### config.mk
export PLATFORM = asap7
export DESIGN_NAME = dmem_arbiter
export DESIGN_NICKNAME = d
export VERILOG_FILES = /design/src/rtl/dmem_arb_pkg.sv /design/src/rtl/dmem_arb_pick.sv /design/src/rtl/dmem_arbiter.sv
export SDC_FILE = /design/constraint.sdc
export NUM_CORES = 1
export LEC_CHECK = 0
export BUFFER_PORTS_ARGS = -buffer_cell BUFx2_ASAP7_75t_R
export CAP_MARGIN = 10
export CORE_MARGIN = 2
export CORE_UTILIZATION = 25
export CORNER = BC
export CTS_CLUSTER_DIAMETER = 25
export DETAILED_ROUTE_END_ITERATION = 8
export PLACE_DENSITY_LB_ADDON = 0.1
export SYNTH_ARGS = -nofsm -noshare
export SYNTH_HDL_FRONTEND = slang
export SYNTH_SLANG_ARGS = --single-unit
### constraint.sdc
# times in ps, capacitances in fF
create_clock -name i_clk -period 180 [get_ports i_clk]
set_clock_uncertainty 10 [all_clocks]
set_input_delay 9 -clock i_clk [delete_from_list [all_inputs] [get_ports i_clk]]
set_output_delay 9 -clock i_clk [all_outputs]
set_load 0.5 [all_outputs]
### src/rtl/dmem_arb_pkg.sv
// dmem_arb_pkg
//   Shared definitions for the data-memory arbiter: FSM state encoding,
//   port identifiers and the supported memory read-latency range.
package dmem_arb_pkg;

  typedef enum logic {
    IDLE    = 1'b0,
    RD_WAIT = 1'b1
  } arb_state_t;

  localparam logic PORT_CORE = 1'b0;
  localparam logic PORT_LDR  = 1'b1;

  localparam int MEM_LAT_MIN = 1;
  localparam int MEM_LAT_MAX = 4;

  // Wide enough to hold MEM_LAT_MAX.
  localparam int LAT_W = 3;

  // Pins a requested latency into the supported range.
  function automatic int clamp_lat(input int lat);
    if (lat < MEM_LAT_MIN) return MEM_LAT_MIN;
    if (lat > MEM_LAT_MAX) return MEM_LAT_MAX;
    return lat;
  endfunction

endpackage

### src/rtl/dmem_arb_pick.sv
// dmem_arb_pick
//   Combinational winner selection between the core and loader ports.
//   On a tie, the port that was NOT granted last wins. Tying `last` to
//   PORT_CORE gives fixed loader-over-core priority.
// Ports:
//   c_req  - core request
//   l_req  - loader request
//   last   - port granted most recently (PORT_CORE / PORT_LDR)
//   win    - one-hot winner: win[0] = core, win[1] = loader
module dmem_arb_pick
  import dmem_arb_pkg::*;
(
  input  logic       c_req,
  input  logic       l_req,
  input  logic       last,
  output logic [1:0] win
);

  assign win[0] = c_req & (~l_req | (last == PORT_LDR));
  assign win[1] = l_req & (~c_req | (last == PORT_CORE));

endmodule

### src/rtl/dmem_arbiter.sv
// dmem_arbiter
//   Shares one single-port data memory between the MIPS core data port and
//   a loader/debug port. One access is issued per cycle; reads are tracked
//   until their data returns MEM_LAT cycles later and routed to their owner.
//
//   Build option: define DMEM_ARB_RR_EN for round-robin arbitration;
//   otherwise the loader has fixed priority over the core.
//
// Ports:
//   i_clk, i_rst_n            - clock, synchronous active-low reset
//   i_c_* / o_c_*             - core port: req, wen, addr, wdata / gnt, rvalid, rdata
//   i_l_* / o_l_*             - loader port, same meanings
//   o_m_en, o_m_wen,
//   o_m_addr, o_m_wdata       - memory command (all zero when o_m_en = 0)
//   i_m_rdata                 - memory read data, valid MEM_LAT cycles after a read
//
// state   | meaning
// --------+-------------------------------------------------------------
// IDLE    | no read outstanding; any request may be granted
// RD_WAIT | read outstanding; lat_cnt counts down to the data-return cycle,
//         | where a new grant may be issued back-to-back
module dmem_arbiter
  import dmem_arb_pkg::*;
#(
  parameter int AW      = 32,
  parameter int DW      = 32,
  parameter int MEM_LAT = 1
) (
  input  logic          i_clk,
  input  logic          i_rst_n,

  input  logic          i_c_req,
  input  logic          i_c_wen,
  input  logic [AW-1:0] i_c_addr,
  input  logic [DW-1:0] i_c_wdata,
  output logic          o_c_gnt,
  output logic          o_c_rvalid,
  output logic [DW-1:0] o_c_rdata,

  input  logic          i_l_req,
  input  logic          i_l_wen,
  input  logic [AW-1:0] i_l_addr,
  input  logic [DW-1:0] i_l_wdata,
  output logic          o_l_gnt,
  output logic          o_l_rvalid,
  output logic [DW-1:0] o_l_rdata,

  output logic          o_m_en,
  output logic          o_m_wen,
  output logic [AW-1:0] o_m_addr,
  output logic [DW-1:0] o_m_wdata,
  input  logic [DW-1:0] i_m_rdata
);

  localparam int LAT = clamp_lat(MEM_LAT);

  arb_state_t       state;
  logic [LAT_W-1:0] lat_cnt;
  logic             rd_owner;
  logic             rr_last;

  logic             lat_last;
  logic             gnt_ok;
  logic [1:0]       win;
  logic             gnt_c;
  logic             gnt_l;
  logic             rd_grant;

  // Data-return cycle of the outstanding read.
  assign lat_last = (state == RD_WAIT) && (lat_cnt == LAT_W'(1));

  // Grants and rvalid are held off while reset is asserted so the block is
  // silent for the whole reset cycle, not just after it.
  assign gnt_ok = i_rst_n && ((state == IDLE) || lat_last);

  dmem_arb_pick u_pick (
    .c_req (i_c_req),
    .l_req (i_l_req),
    .last  (rr_last),
    .win   (win)
  );

  assign gnt_c    = gnt_ok & win[0];
  assign gnt_l    = gnt_ok & win[1];
  assign rd_grant = (gnt_c & ~i_c_wen) | (gnt_l & ~i_l_wen);

  assign o_c_gnt = gnt_c;
  assign o_l_gnt = gnt_l;

  assign o_c_rvalid = i_rst_n & lat_last & (rd_owner == PORT_CORE);
  assign o_l_rvalid = i_rst_n & lat_last & (rd_owner == PORT_LDR);
  assign o_c_rdata  = o_c_rvalid ? i_m_rdata : '0;
  assign o_l_rdata  = o_l_rvalid ? i_m_rdata : '0;

  always_comb begin
    o_m_en    = gnt_c | gnt_l;
    o_m_wen   = 1'b0;
    o_m_addr  = '0;
    o_m_wdata = '0;
    if (gnt_l) begin
      o_m_wen   = i_l_wen;
      o_m_addr  = i_l_addr;
      o_m_wdata = i_l_wdata;
    end else if (gnt_c) begin
      o_m_wen   = i_c_wen;
      o_m_addr  = i_c_addr;
      o_m_wdata = i_c_wdata;
    end
  end

  always_ff @(posedge i_clk) begin
    if (!i_rst_n) begin
      state    <= IDLE;
      lat_cnt  <= '0;
      rd_owner <= PORT_CORE;
    end else begin
      if (state == RD_WAIT) begin
        lat_cnt <= lat_cnt - LAT_W'(1);
        if (lat_last) state <= IDLE;
      end
      // A read granted in the data-return cycle overrides the return to IDLE.
      if (rd_grant) begin
        state    <= RD_WAIT;
        lat_cnt  <= LAT_W'(LAT);
        rd_owner <= gnt_l ? PORT_LDR : PORT_CORE;
      end
    end
  end

`ifdef DMEM_ARB_RR_EN
  always_ff @(posedge i_clk) begin
    if (!i_rst_n) begin
      rr_last <= PORT_CORE;
    end else if (gnt_l) begin
      rr_last <= PORT_LDR;
    end else if (gnt_c) begin
      rr_last <= PORT_CORE;
    end
  end
`else
  assign rr_last = PORT_CORE;
`endif

endmodule

# [Word level (Yosys, flattened, before mapping)]
# Cells that the tools add are included.
[op_classes] addsub=1 n_eq_ne=1 mux=14 n_bitwise=16 reduce_logical=5
[op_table] operator="32-bit two-way mux" n=6
[op_table] operator="1-bit AND" n=8
[op_table] operator="1-bit two-way mux" n=8
[op_table] operator="1-bit NOT" n=6
[op_table] operator="3-bit by 1-bit == test with 1-bit output (second input constant)" n=1
[op_table] operator="3-bit by 1-bit subtractor with 3-bit output (second input constant)" n=1
[op_table] operator="1-bit logical AND" n=2
[op_table] operator="1-bit OR" n=2
[op_table] operator="2-bit nonzero test" n=1
[op_table] operator="2-bit OR reduction" n=1
[op_table] operator="1-bit logical OR" n=1
[word_totals] register_bits=5 input_bits=166 wordCells=41

# [Depth between registers and ports, before layout]
# Gate-level depths: netlist of run 1.
[logic_depth] ltp_word=8 ltp_mapped=7 mapped_depth_nobuf=4

# [Hierarchy]
# Synthesis of run 1 repeated with hierarchy kept, for this count alone.
[unflattened] cells_unflattened=200 area_unflattened_um2=21.476
[by_module_without_submodules] module="dmem_arbiter" instances=1 cells_each=197 area_per_inst_um2=21.199 seq_area_each_um2=1.458
[by_module_without_submodules] module="dmem_arb_pick" instances=1 cells_each=3 area_per_inst_um2=0.277 seq_area_each_um2=0.000

# [Worst setup path before layout of run 1]
# Ideal clock, no wire load.
[synth_timing] kind="flip-flop to output port" start="register lat_cnt[1]" end="output o_m_addr[26]" arrival_ps=170.5 required_time_ps=161.0 slack_ps=-9.5 stages_incl_launch_ff=7 n_path_buf=2 cell_sequence="DFFHQNx1 -> AND2x4 -> AO32x1 -> AND3x2 -> BUFx6f -> BUFx6f -> AO32x2"
[synth_via] elab_chain_len=7 word_cells_on_any_way=8 cone_classes="eq/ne (1); mux (2); bitwise (2); reduce/logical (3)"
[synth_rtl] element="start, declared" line="dmem_arbiter.sv:58" source="logic [LAT_W-1:0] lat_cnt;"
[synth_rtl] element="start signal, assigned" line="dmem_arbiter.sv:118" source="lat_cnt <= lat_cnt - LAT_W'(1);"
[synth_rtl] element="start signal, assigned" line="dmem_arbiter.sv:124" source="lat_cnt <= LAT_W'(LAT);"
[synth_rtl] element="3-bit by 1-bit == test with 1-bit output (*)" line="dmem_arbiter.sv:70" source="assign lat_last = (state == RD_WAIT) && (lat_cnt == LAT_W'(1));"
[synth_rtl] element="1-bit logical AND (*)" line="dmem_arbiter.sv:70"
[synth_rtl] element="1-bit logical OR (*)" line="dmem_arbiter.sv:74" source="assign gnt_ok = i_rst_n && ((state == IDLE) || lat_last);"
[synth_rtl] element="1-bit logical AND (*)" line="dmem_arbiter.sv:74"
[synth_rtl] element="1-bit AND" line="dmem_arbiter.sv:83" source="assign gnt_c = gnt_ok & win[0];"
[synth_rtl] element="32-bit two-way mux" line="dmem_arbiter.sv:104" source="end else if (gnt_c) begin"
[synth_rtl] element="32-bit two-way mux (*)" line="dmem_arbiter.sv:100" source="if (gnt_l) begin"
[synth_rtl] element="end, declared" line="dmem_arbiter.sv:50" source="output logic [AW-1:0] o_m_addr,"
# Mark *: on every way between the ends. The rest lies on a longest branch, timed or not.

# [Worst setup path in the final report of run 1]
# Same ends and word-level chain as after synthesis.

==> results.py, run 1 <==
metrics = {
    "run_status": {
        "status": "finished with violations",
        "violations": "negative setup slack",
    },
    "die": {
        "die_y_um": 13.0,
        "io_pins": 300,
        "die_x_um": 13.0,
        "start_util": 0.264,
        "coreArea_um2": 77.0,
        "dieArea_um2": 169,
        "row_count": 32,
    },
    "final_layout": {
        "postLayoutCoreUtil": 0.696,
        "regArea_um2": 1.47,
        "drive_gt1_frac": 0.829,
        "postLayoutCellArea_um2": 53.6,
        "nFillCells": 374,
        "fin_nets": 670,
        "multi_input_area_um2": 19.3,
        "layout-area-overhead-vs-synth_pct": 164,
        "diodes": 0,
    },
    "setup_path": {
        "path_class": "flip-flop to output port",
        "worstRegToRegCells": 5,
        "r2r_end": "lat_cnt[1]",
        "cp.required_ps": 161,
        "worstPathArrival_ps": 199,
        "cp_slowest_cell": "DFFHQNx2",
        "start_kind": "flip-flop",
        "crit_chain": "AND2x4, AO32x2, BUFx3, BUFx12f, AO32x2, BUFx3",
        "cp_max_fo": 28,
        "worstReg2RegStart": "lat_cnt[1]",
        "cp-end-kind": "output port",
        "cpPeakStageDelay_ps": 43,
        "regToRegSetupSlack_ps": 22,
    },
    "worst_hold_path": {
        "holdPathEnd": "rd_owner",
        "hp-start": "i_rst_n",
        "hold_depth": 2,
        "min-delay-path-class": "input port to flip-flop",
    },
    "power_and_ir_drop": {
        "power_leakage_nw": 44.2,
        "power.density_mw_per_mm2": 8590,
        "vdd_drop_max_mv": 2.13,
    },
    "timing": {
        "tns_ps": -4671,
        "finalWorstSetupSlack_ps": -38.5,
        "slew_violations": 0,
        "finalHoldViolations": 0,
        "slew_headroom": 0.631,
        "finalCriticalPeriod_ps": 218,
        "rsz0062_at_grt": "yes",
        "max_freq_ghz": 4.58,
        "setup_viol": 134,
        "post-route-period-util": 1.21,
        "worst_slew_pin_slew_ps": 118,
    },
    "clock_network": {
        "cts.sinks": 5,
        "cts_inserted_buffers": 3,
        "cts_hold_buf": 0,
        "htreeDepth": 1,
        "cts_tree": "done",
        "cts_buffer_depth": 2,
        "path_clk_slew_ps": 10,
        "clk_latency_ps": 27,
        "cts_root_buf": "BUFx2",
    },
    "placed_design": {
        "place_area_um2": 43.2,
        "place_congestion": 0.591,
        "io_buffers": 299,
        "dp_hpwl_mm": 1.38,
    },
    "route": {
        "num_vias": 3991,
        "viasPerCell": 7.04,
        "drt_pass1_iterations": 4,
        "wl_m3_um": 737,
        "drt_iter0_drc": 98,
        "wl_m2_um": 454,
        "routed_wl_mm": 1.86,
        "drt.antenna.violating_nets": 0,
        "routedWlPerCell_um": 3.28,
        "m4_length_um": 426,
        "drcViolationCount": 0,
    },
    "synthesis": {
        "synth_seq_cells": 5,
        "syn_area_per_cell_um2": 0.104,
        "synth_warnings": 1,
        "async_flop_share": 0,
        "yosys-top-cells-count": "AND2x2 (65), AO32x1 (64), BUFx2 (23)",
        "synth_nets": 362,
        "yosys.cell_types.count": 22,
        "ys_seq_area_frac": 0.0718,
        "syn_area_um2": 20.3,
        "syn_inst": 196,
        "yosysMostFrequentCell": "AND2x2",
        "synthTopCellsByArea": "AO32x1 (37%), AND2x2 (28%), BUFx2 (8.3%)",
        "yosysTopAreaCell": "AO32x1",
        "netlist.area_leader.share": 0.368,
        "synth_ff_type": "DFFHQNx1",
    },
    "grt": {
        "grt_pass1_vias": 3628,
        "grt_max_degree": 67,
        "grt_pass1_wl_mm": 2.28,
        "grt-ovfl-total": 0,
        "grt_use_total": 0.111,
    },
    "run": {
        "maxCapViolCount": 0,
    },
}
cell usage in the layout (no fill, tap or decap), drive strengths merged:
cell    count
OAI21       2
OR3         2
XNOR2       2
BUF       335
NAND2       2
AND3        5
AND4        3
AOI21       1
AND2       66
OA211       2
AO21        1
AO32       66
OR2         2
INV         7
DFFHQN      5
OA31        1
NOR2        1
worst max-delay path by stage:
stage / from / to / cells past startpoint
finish: lat_cnt[1] / o_m_addr[26] / 6
global route: lat_cnt[1] / o_m_wdata[7] / 6
CTS: lat_cnt[1] / o_m_addr[18] / 6
detailed placement: lat_cnt[1] / o_m_wdata[4] / 6
global placement: lat_cnt[1] / o_m_wdata[11] / 6
floorplan: lat_cnt[1] / o_m_addr[26] / 6
cells by family after synthesis:
| group | Yosys count | share of synthesized area |
|---|---|---|
| flip-flops | 5 | 0.0718 |
| XOR/XNOR | 2 | 0.0158 |
| AO/OA/AOI/OAI | 73 | 0.424 |
| buffers and inverters | 36 | 0.138 |
| AND/OR/NAND/NOR | 80 | 0.350 |
metrics by stage:
step                setup WS, ps  power, mW  hold WS (ps)  instances
detailed placement         -9.97      0.336          31.9        545
CTS                        -39.1      0.411          2.76        554
finish                     -38.5      0.461          3.68        567
global route               -42.9      0.477          3.53        567
global placement           -8.28      0.335          31.7        545
floorplan                  -7.62      0.181          11.8        196
state kept, by name, indices dropped and copies added (netlist names):
| signal | count |
|---|---|
| lat_cnt | 3 |
| rd_owner | 1 |
| state | 1 |
critical path: cells and delay by family (launching register included):
kind,cells,cell delay [ps]
and+or+nand+nor,1,16
buffers and inverters,3,45
AOI/OAI and AO/OA,2,61
DFF,1,43
metal layers:
layer,global-route usage,part of all wire
M2,0.170,0.24
M3,0.192,0.40
M4,0.118,0.23
M5,0.0756,0.13
M6,0,0
M7,0,0
area by class of cell:
cell class | count | area share
inverters | 7 | 0.00571
clock buffers | 4 | 0.00544
multi-input cells | 156 | 0.359
repair buffers | 331 | 0.567
well taps | 64 | 0.0348
flip-flops and latches | 5 | 0.0275
report_power, final:
part | leakage (nW) | switching [mW] | internal [mW]
Sequential | 0.852 | 0.00321 | 0.0494
Combinational | 43.2 | 0.133 | 0.227
Clock | 0.174 | 0.0190 | 0.0291
what timing repair did:
| action | 4_1_cts | 5_1_grt |
|---|---|---|
| setup endpoints to repair | 134 | 134 |
| pin swaps | 33 | 22 |
| gates cloned | 4 | 11 |
| setup buffers | 2 | 2 |
| resized for setup | 140 | 98 |
Note: power is estimated with default switching activity, not from simulation.
==> run 2, diff against run 1 <==
BUFFER_PORTS_ARGS = unset   (was -buffer_cell BUFx2_ASAP7_75t_R)
DONT_BUFFER_PORTS = 1   (was unset)
==> run 2 against run 1 <==
  * The flow still finishes with violations (negative setup slack)
  * Clock power is 2% lower
  * Fmax up 4.9%
  * Sequential power barely moved
  * Count of clock-buffer cells in the layout unchanged
  * Highest routed layer unchanged
  * Critical path depth shrank 1
  * Non-clock buffer count is 299 lower
  * First-iteration DRC count shrank 37%
  * Design area is 48% lower
  * Critical endpoint is now o_m_wdata[20]
  * Sequential share of layout area up 2.5 points
  * Cell count decreased by 53%
  * Sequential cell count unchanged
  * Global-route usage shrank 3.2 points
==> results.py, run 2 (synthesis gave the netlist of run 1 again) <==
metrics = {
    "run_status": {
        "status": "finished with violations",
        "violations": "negative setup slack",
    },
    "run": {
        "maxCapViolCount": 0,
    },
    "route": {
        "drt.antenna.violating_nets": 0,
        "viasPerCell": 9.06,
        "highest_layer": "M5",
        "drt_pass1_iterations": 4,
        "drcViolationCount": 0,
        "num_vias": 2418,
        "wl_m2_um": 321,
        "drt_iter0_drc": 62,
        "routedWlPerCell_um": 4.94,
        "wl_m3_um": 473,
        "m4_length_um": 340,
        "routed_wl_mm": 1.32,
    },
    "placed_design": {
        "pre_cts_slack_ps": -11.3,
        "dp_hpwl_mm": 1.08,
        "io_buffers": 0,
        "placed_cells": 242,
        "place_congestion": 0.590,
    },
    "setup_path": {
        "crit_top_cell": "AO32x2",
        "regToRegSetupSlack_ps": 14,
        "crit_chain": "AND2x4, AO32x2, AND3x4, BUFx6f, AO32x2",
        "start_kind": "flip-flop",
        "r2r_end": "lat_cnt[1]",
        "cpPeakStageDelay_ps": 43,
        "path_class": "flip-flop to output port",
        "cp_slowest_cell": "DFFHQNx2",
        "worstPathArrival_ps": 189,
        "endpoint": "o_m_wdata[20]",
        "cp_max_fo": 28,
        "cp.required_ps": 161,
        "worstReg2RegStart": "lat_cnt[1]",
        "worstRegToRegCells": 6,
        "cp-end-kind": "output port",
        "startpoint": "lat_cnt[1]",
    },
    "power_and_ir_drop": {
        "power_leakage_nw": 22.1,
        "power_mw": 0.263,
        "vdd_drop_max_mv": 2.22,
        "power.density_mw_per_mm2": 9400,
    },
    "clock_network": {
        "cts_tree": "done",
        "htreeDepth": 1,
        "clk_latency_ps": 26,
        "cts_buffer_depth": 2,
        "path_clk_slew_ps": 9,
        "cts.sinks": 5,
        "cts_inserted_buffers": 3,
        "cts_root_buf": "BUFx2",
    },
    "grt": {
        "grt_use_total": 0.0781,
        "grt_max_degree": 69,
        "grt-ovfl-total": 0,
        "grt_pass1_vias": 2260,
        "grt_pass1_wl_mm": 1.63,
    },
    "final_layout": {
        "largest_reg_flops": 3,
        "layout_commonest_cell": "AND2x4",
        "final_cell_mix": "AND2x4 (65), AO32x1 (63), BUFx6f (14)",
        "layout-area-overhead-vs-synth_pct": 37.8,
        "top_regs": "lat_cnt (3), rd_owner (1), state (1)",
        "fin_nets": 370,
        "diodes": 0,
        "fin_cells": 267,
        "drive_gt1_frac": 0.591,
        "nFillCells": 328,
        "postLayoutCoreUtil": 0.363,
        "regMostFlops": "lat_cnt",
    },
    "die": {
        "io_pins": 300,
        "coreArea_um2": 77.0,
        "row_count": 32,
        "dieArea_um2": 169,
        "die_y_um": 13.0,
        "die_x_um": 13.0,
        "start_util": 0.264,
    },
    "timing": {
        "worst_slew_pin_slew_ps": 51.1,
        "rsz0062_at_grt": "yes",
        "finalWorstSetupSlack_ps": -28.4,
        "post-route-period-util": 1.16,
        "finalHoldViolations": 0,
        "tns_ps": -2758,
        "setup_viol": 134,
        "max_freq_ghz": 4.80,
        "slew_headroom": 0.840,
        "finalCriticalPeriod_ps": 208,
        "slew_violations": 0,
    },
    "worst_hold_path": {
        "min-delay-path-class": "input port to flip-flop",
    },
}
[run 2: how the worst min path moves through the flow]
stage,startpoint,slack (ps),depth (start not counted),endpoint
final,i_rst_n,1,3,lat_cnt[1]
after global routing,i_rst_n,2,3,lat_cnt[1]
after CTS,i_rst_n,1,3,lat_cnt[1]
after detailed placement,i_rst_n,0.1,1,lat_cnt[2]
after global placement,i_rst_n,-0.08,1,lat_cnt[2]
after floorplan,i_rst_n,12,2,lat_cnt[2]
[run 2: final cells by class]
class / instances / area [um2] / share of cell area
Clock buffer: 4 / 0.292 / 0.0104
Inverter: 7 / 0.321 / 0.0115
Multi-Input combinational cell: 155 / 20.1 / 0.719
Sequential cell: 5 / 1.47 / 0.0526
Tap cell: 64 / 1.87 / 0.0667
Timing Repair Buffer: 32 / 3.91 / 0.140
[run 2: repair_timing]
action	CTS	global route
gates cloned	8	3
pin swaps	24	51
setup buffers	5	2
endpoints found under the setup margin	133	136
resized for setup	50	59
hold endpoints to repair	5	0
hold buffers	5	0
[run 2: per-stage QoR]
step	instance area, um2	hold slack (ps)
2_1_floorplan	20.3	11.8
3_3_place_gp	20.9	-0.0754
3_5_place_dp	20.9	0.101
4_1_cts	24.7	1.12
5_1_grt	28.0	1.71
6_report	28.0	1.18
[run 2: layer usage]
layer / up-vias / track usage
M7: - / 0
M6: 0 / 0
M5: 0 / 0.0541
M4: 131 / 0.0935
M3: 402 / 0.128
M2: 1100 / 0.119
M1: 785 / -
[run 2: power by group]
group	total (mW)	switching [mW]	internal [mW]
registers	0.0526	0.00324	0.0494
clock network	0.0470	0.0179	0.0291
logic	0.163	0.0736	0.0896
[run 2: worst max-delay path: cells and delay by family (launching register included)]
| family | cells | cell delay, ps |
|---|---|---|
| AOI/OAI and AO/OA | 2 | 57 |
| DFF | 1 | 43 |
| and+or+nand+nor | 2 | 40 |
| buffers and inverters | 1 | 20 |
==> run 3, diff against run 2 <==
PLACE_DENSITY_LB_ADDON = 0.2   (was 0.1)
==> run 3 against run 2 <==
  * The flow still finishes with violations (negative setup slack)
  * Count of clock-buffer cells in the layout is the same
  * Critical path depth is the same
  * Sequential cell count is the same
  * Via count grew 2.6%
  * Critical path type unchanged
==> results.py, run 3 (synthesis gave the netlist of run 1 again) <==
metrics = {
    "placed_design": {
        "pre_cts_slack_ps": -0.564,
        "dp_hpwl_mm": 1.13,
        "io_buffers": 0,
        "placed_cells": 247,
        "place_area_um2": 21.5,
        "place_congestion": 0.571,
    },
    "die": {
        "die_x_um": 13.0,
        "dieArea_um2": 169,
        "coreArea_um2": 77.0,
        "die_y_um": 13.0,
        "row_count": 32,
        "start_util": 0.264,
        "io_pins": 300,
    },
    "final_layout": {
        "top_regs": "lat_cnt (3), rd_owner (1), state (1)",
        "final_cell_mix": "AND2x2 (64), AO32x1 (63), BUFx6f (15)",
        "fin_nets": 374,
        "fin_cells": 271,
        "postLayoutCellArea_um2": 25.0,
        "layout_commonest_cell": "AND2x2",
        "diodes": 0,
        "regMostFlops": "lat_cnt",
        "largest_reg_flops": 3,
        "drive_gt1_frac": 0.585,
        "layout-area-overhead-vs-synth_pct": 23.3,
    },
    "timing": {
        "rsz0062_at_grt": "yes",
        "post-route-period-util": 1.14,
        "max_freq_ghz": 4.87,
        "worst_slew_pin_slew_ps": 41.9,
        "holdWs_ps": 2.19,
        "finalHoldViolations": 0,
        "finalWorstSetupSlack_ps": -25.2,
        "finalCriticalPeriod_ps": 205,
        "slew_violations": 0,
        "slew_headroom": 0.869,
        "setup_viol": 133,
    },
    "power_and_ir_drop": {
        "swShare": 0.353,
        "combPwrFrac": 0.633,
        "p_seq_frac": 0.194,
        "power_mw": 0.272,
        "switching_power_mw": 0.0959,
        "p_int_mw": 0.176,
        "power.density_mw_per_mm2": 10800,
        "vdd_drop_max_mv": 2.39,
        "clkPwrFrac": 0.173,
        "power_leakage_nw": 18.0,
    },
    "route": {
        "wl_m2_um": 389,
        "routed_wl_mm": 1.33,
        "viasPerCell": 9.15,
        "drcViolationCount": 0,
        "drt_iter0_drc": 72,
        "routedWlPerCell_um": 4.91,
        "m4_length_um": 391,
        "wl_m3_um": 425,
        "drt.antenna.violating_nets": 0,
        "num_vias": 2481,
        "drt_pass1_iterations": 4,
    },
    "clock_network": {
        "cts_tree": "done",
        "cts_buffer_depth": 2,
        "cts_inserted_buffers": 3,
        "htreeDepth": 1,
        "cts.sinks": 5,
        "clk_latency_ps": 26,
        "path_clk_slew_ps": 9,
        "cts_root_buf": "BUFx2",
    },
    "worst_hold_path": {
        "min-delay-path-class": "input port to flip-flop",
    },
    "run": {
        "maxCapViolCount": 0,
    },
    "grt": {
        "grt_use_total": 0.0805,
        "grt_pass1_wl_mm": 1.66,
        "grt_max_degree": 69,
        "grt-ovfl-total": 0,
        "grt_pass1_vias": 2204,
    },
    "setup_path": {
        "cp.required_ps": 161,
        "worstPathArrival_ps": 186,
        "cp-end-kind": "output port",
        "path_class": "flip-flop to output port",
        "start_kind": "flip-flop",
        "cp_max_fo": 9,
    },
    "run_status": {
        "status": "finished with violations",
        "violations": "negative setup slack",
    },
}
## run 3: per-stage QoR
| stage | utilization | setup TNS, ps |
|---|---|---|
| final | 0.325 | -2692 |
| after global routing | 0.325 | -3480 |
| after CTS | 0.306 | -2653 |
| after detailed placement | 0.279 | -0.564 |
| after global placement | 0.279 | 0 |
| after floorplan | - | -138 |
## run 3: per-layer routing
layer / share of wire / up-vias / global-route usage
M1: - / 795 / -
M2: 0.29 / 1171 / 0.134
M3: 0.32 / 408 / 0.117
M4: 0.29 / 101 / 0.118
M5: 0.093 / 6 / 0.0412
M6: 0 / 0 / 0
M7: 0 / - / 0
## run 3: final cells by class
| type | count | area (um2) |
|---|---|---|
| Timing Repair Buffer | 35 | 4.64 |
| Sequential cell | 5 | 1.47 |
| Clock buffer | 4 | 0.292 |
| Tap cell | 64 | 1.87 |
| Multi-Input combinational cell | 156 | 16.5 |
| Inverter | 7 | 0.306 |
| Fill cell | 357 | 51.9 |
## run 3: path summary, 6_finish.rpt
path	from	to	slack, ps	cells past startpoint
setup reg to reg	lat_cnt[1]	lat_cnt[2]	13	6
hold / removal	i_rst_n	lat_cnt[1]	2	3
hold reg to reg	rd_owner	rd_owner	50	2
setup / recovery	lat_cnt[1]	o_m_wdata[20]	-25	5
## run 3: power groups by stage
stage	sequential, mW	clock, mW	combinational (mW)
floorplan	0.0554	0	0.126
detailed placement	0.0535	0	0.143
finish	0.0527	0.0471	0.172
global placement	0.0536	0	0.144
CTS	0.0526	0.0483	0.159
global route	0.0527	0.0504	0.180
## run 3: timing repair
item                       4_1_cts  5_1_grt
cloned                           7        8
setup endpoints to repair      132      134
gates resized for setup         18       22
hold buffers                     5        0
setup buffers                    0        0
hold endpoints to repair         5        0
pin swaps                        4        6
## run 3: critical path: stages, from the launching register on
cell      delay [ps]
DFFHQNx2          42
AND2x4            17
AO32x2            29
AND3x4            29
BUFx12f           16
AO32x2            25
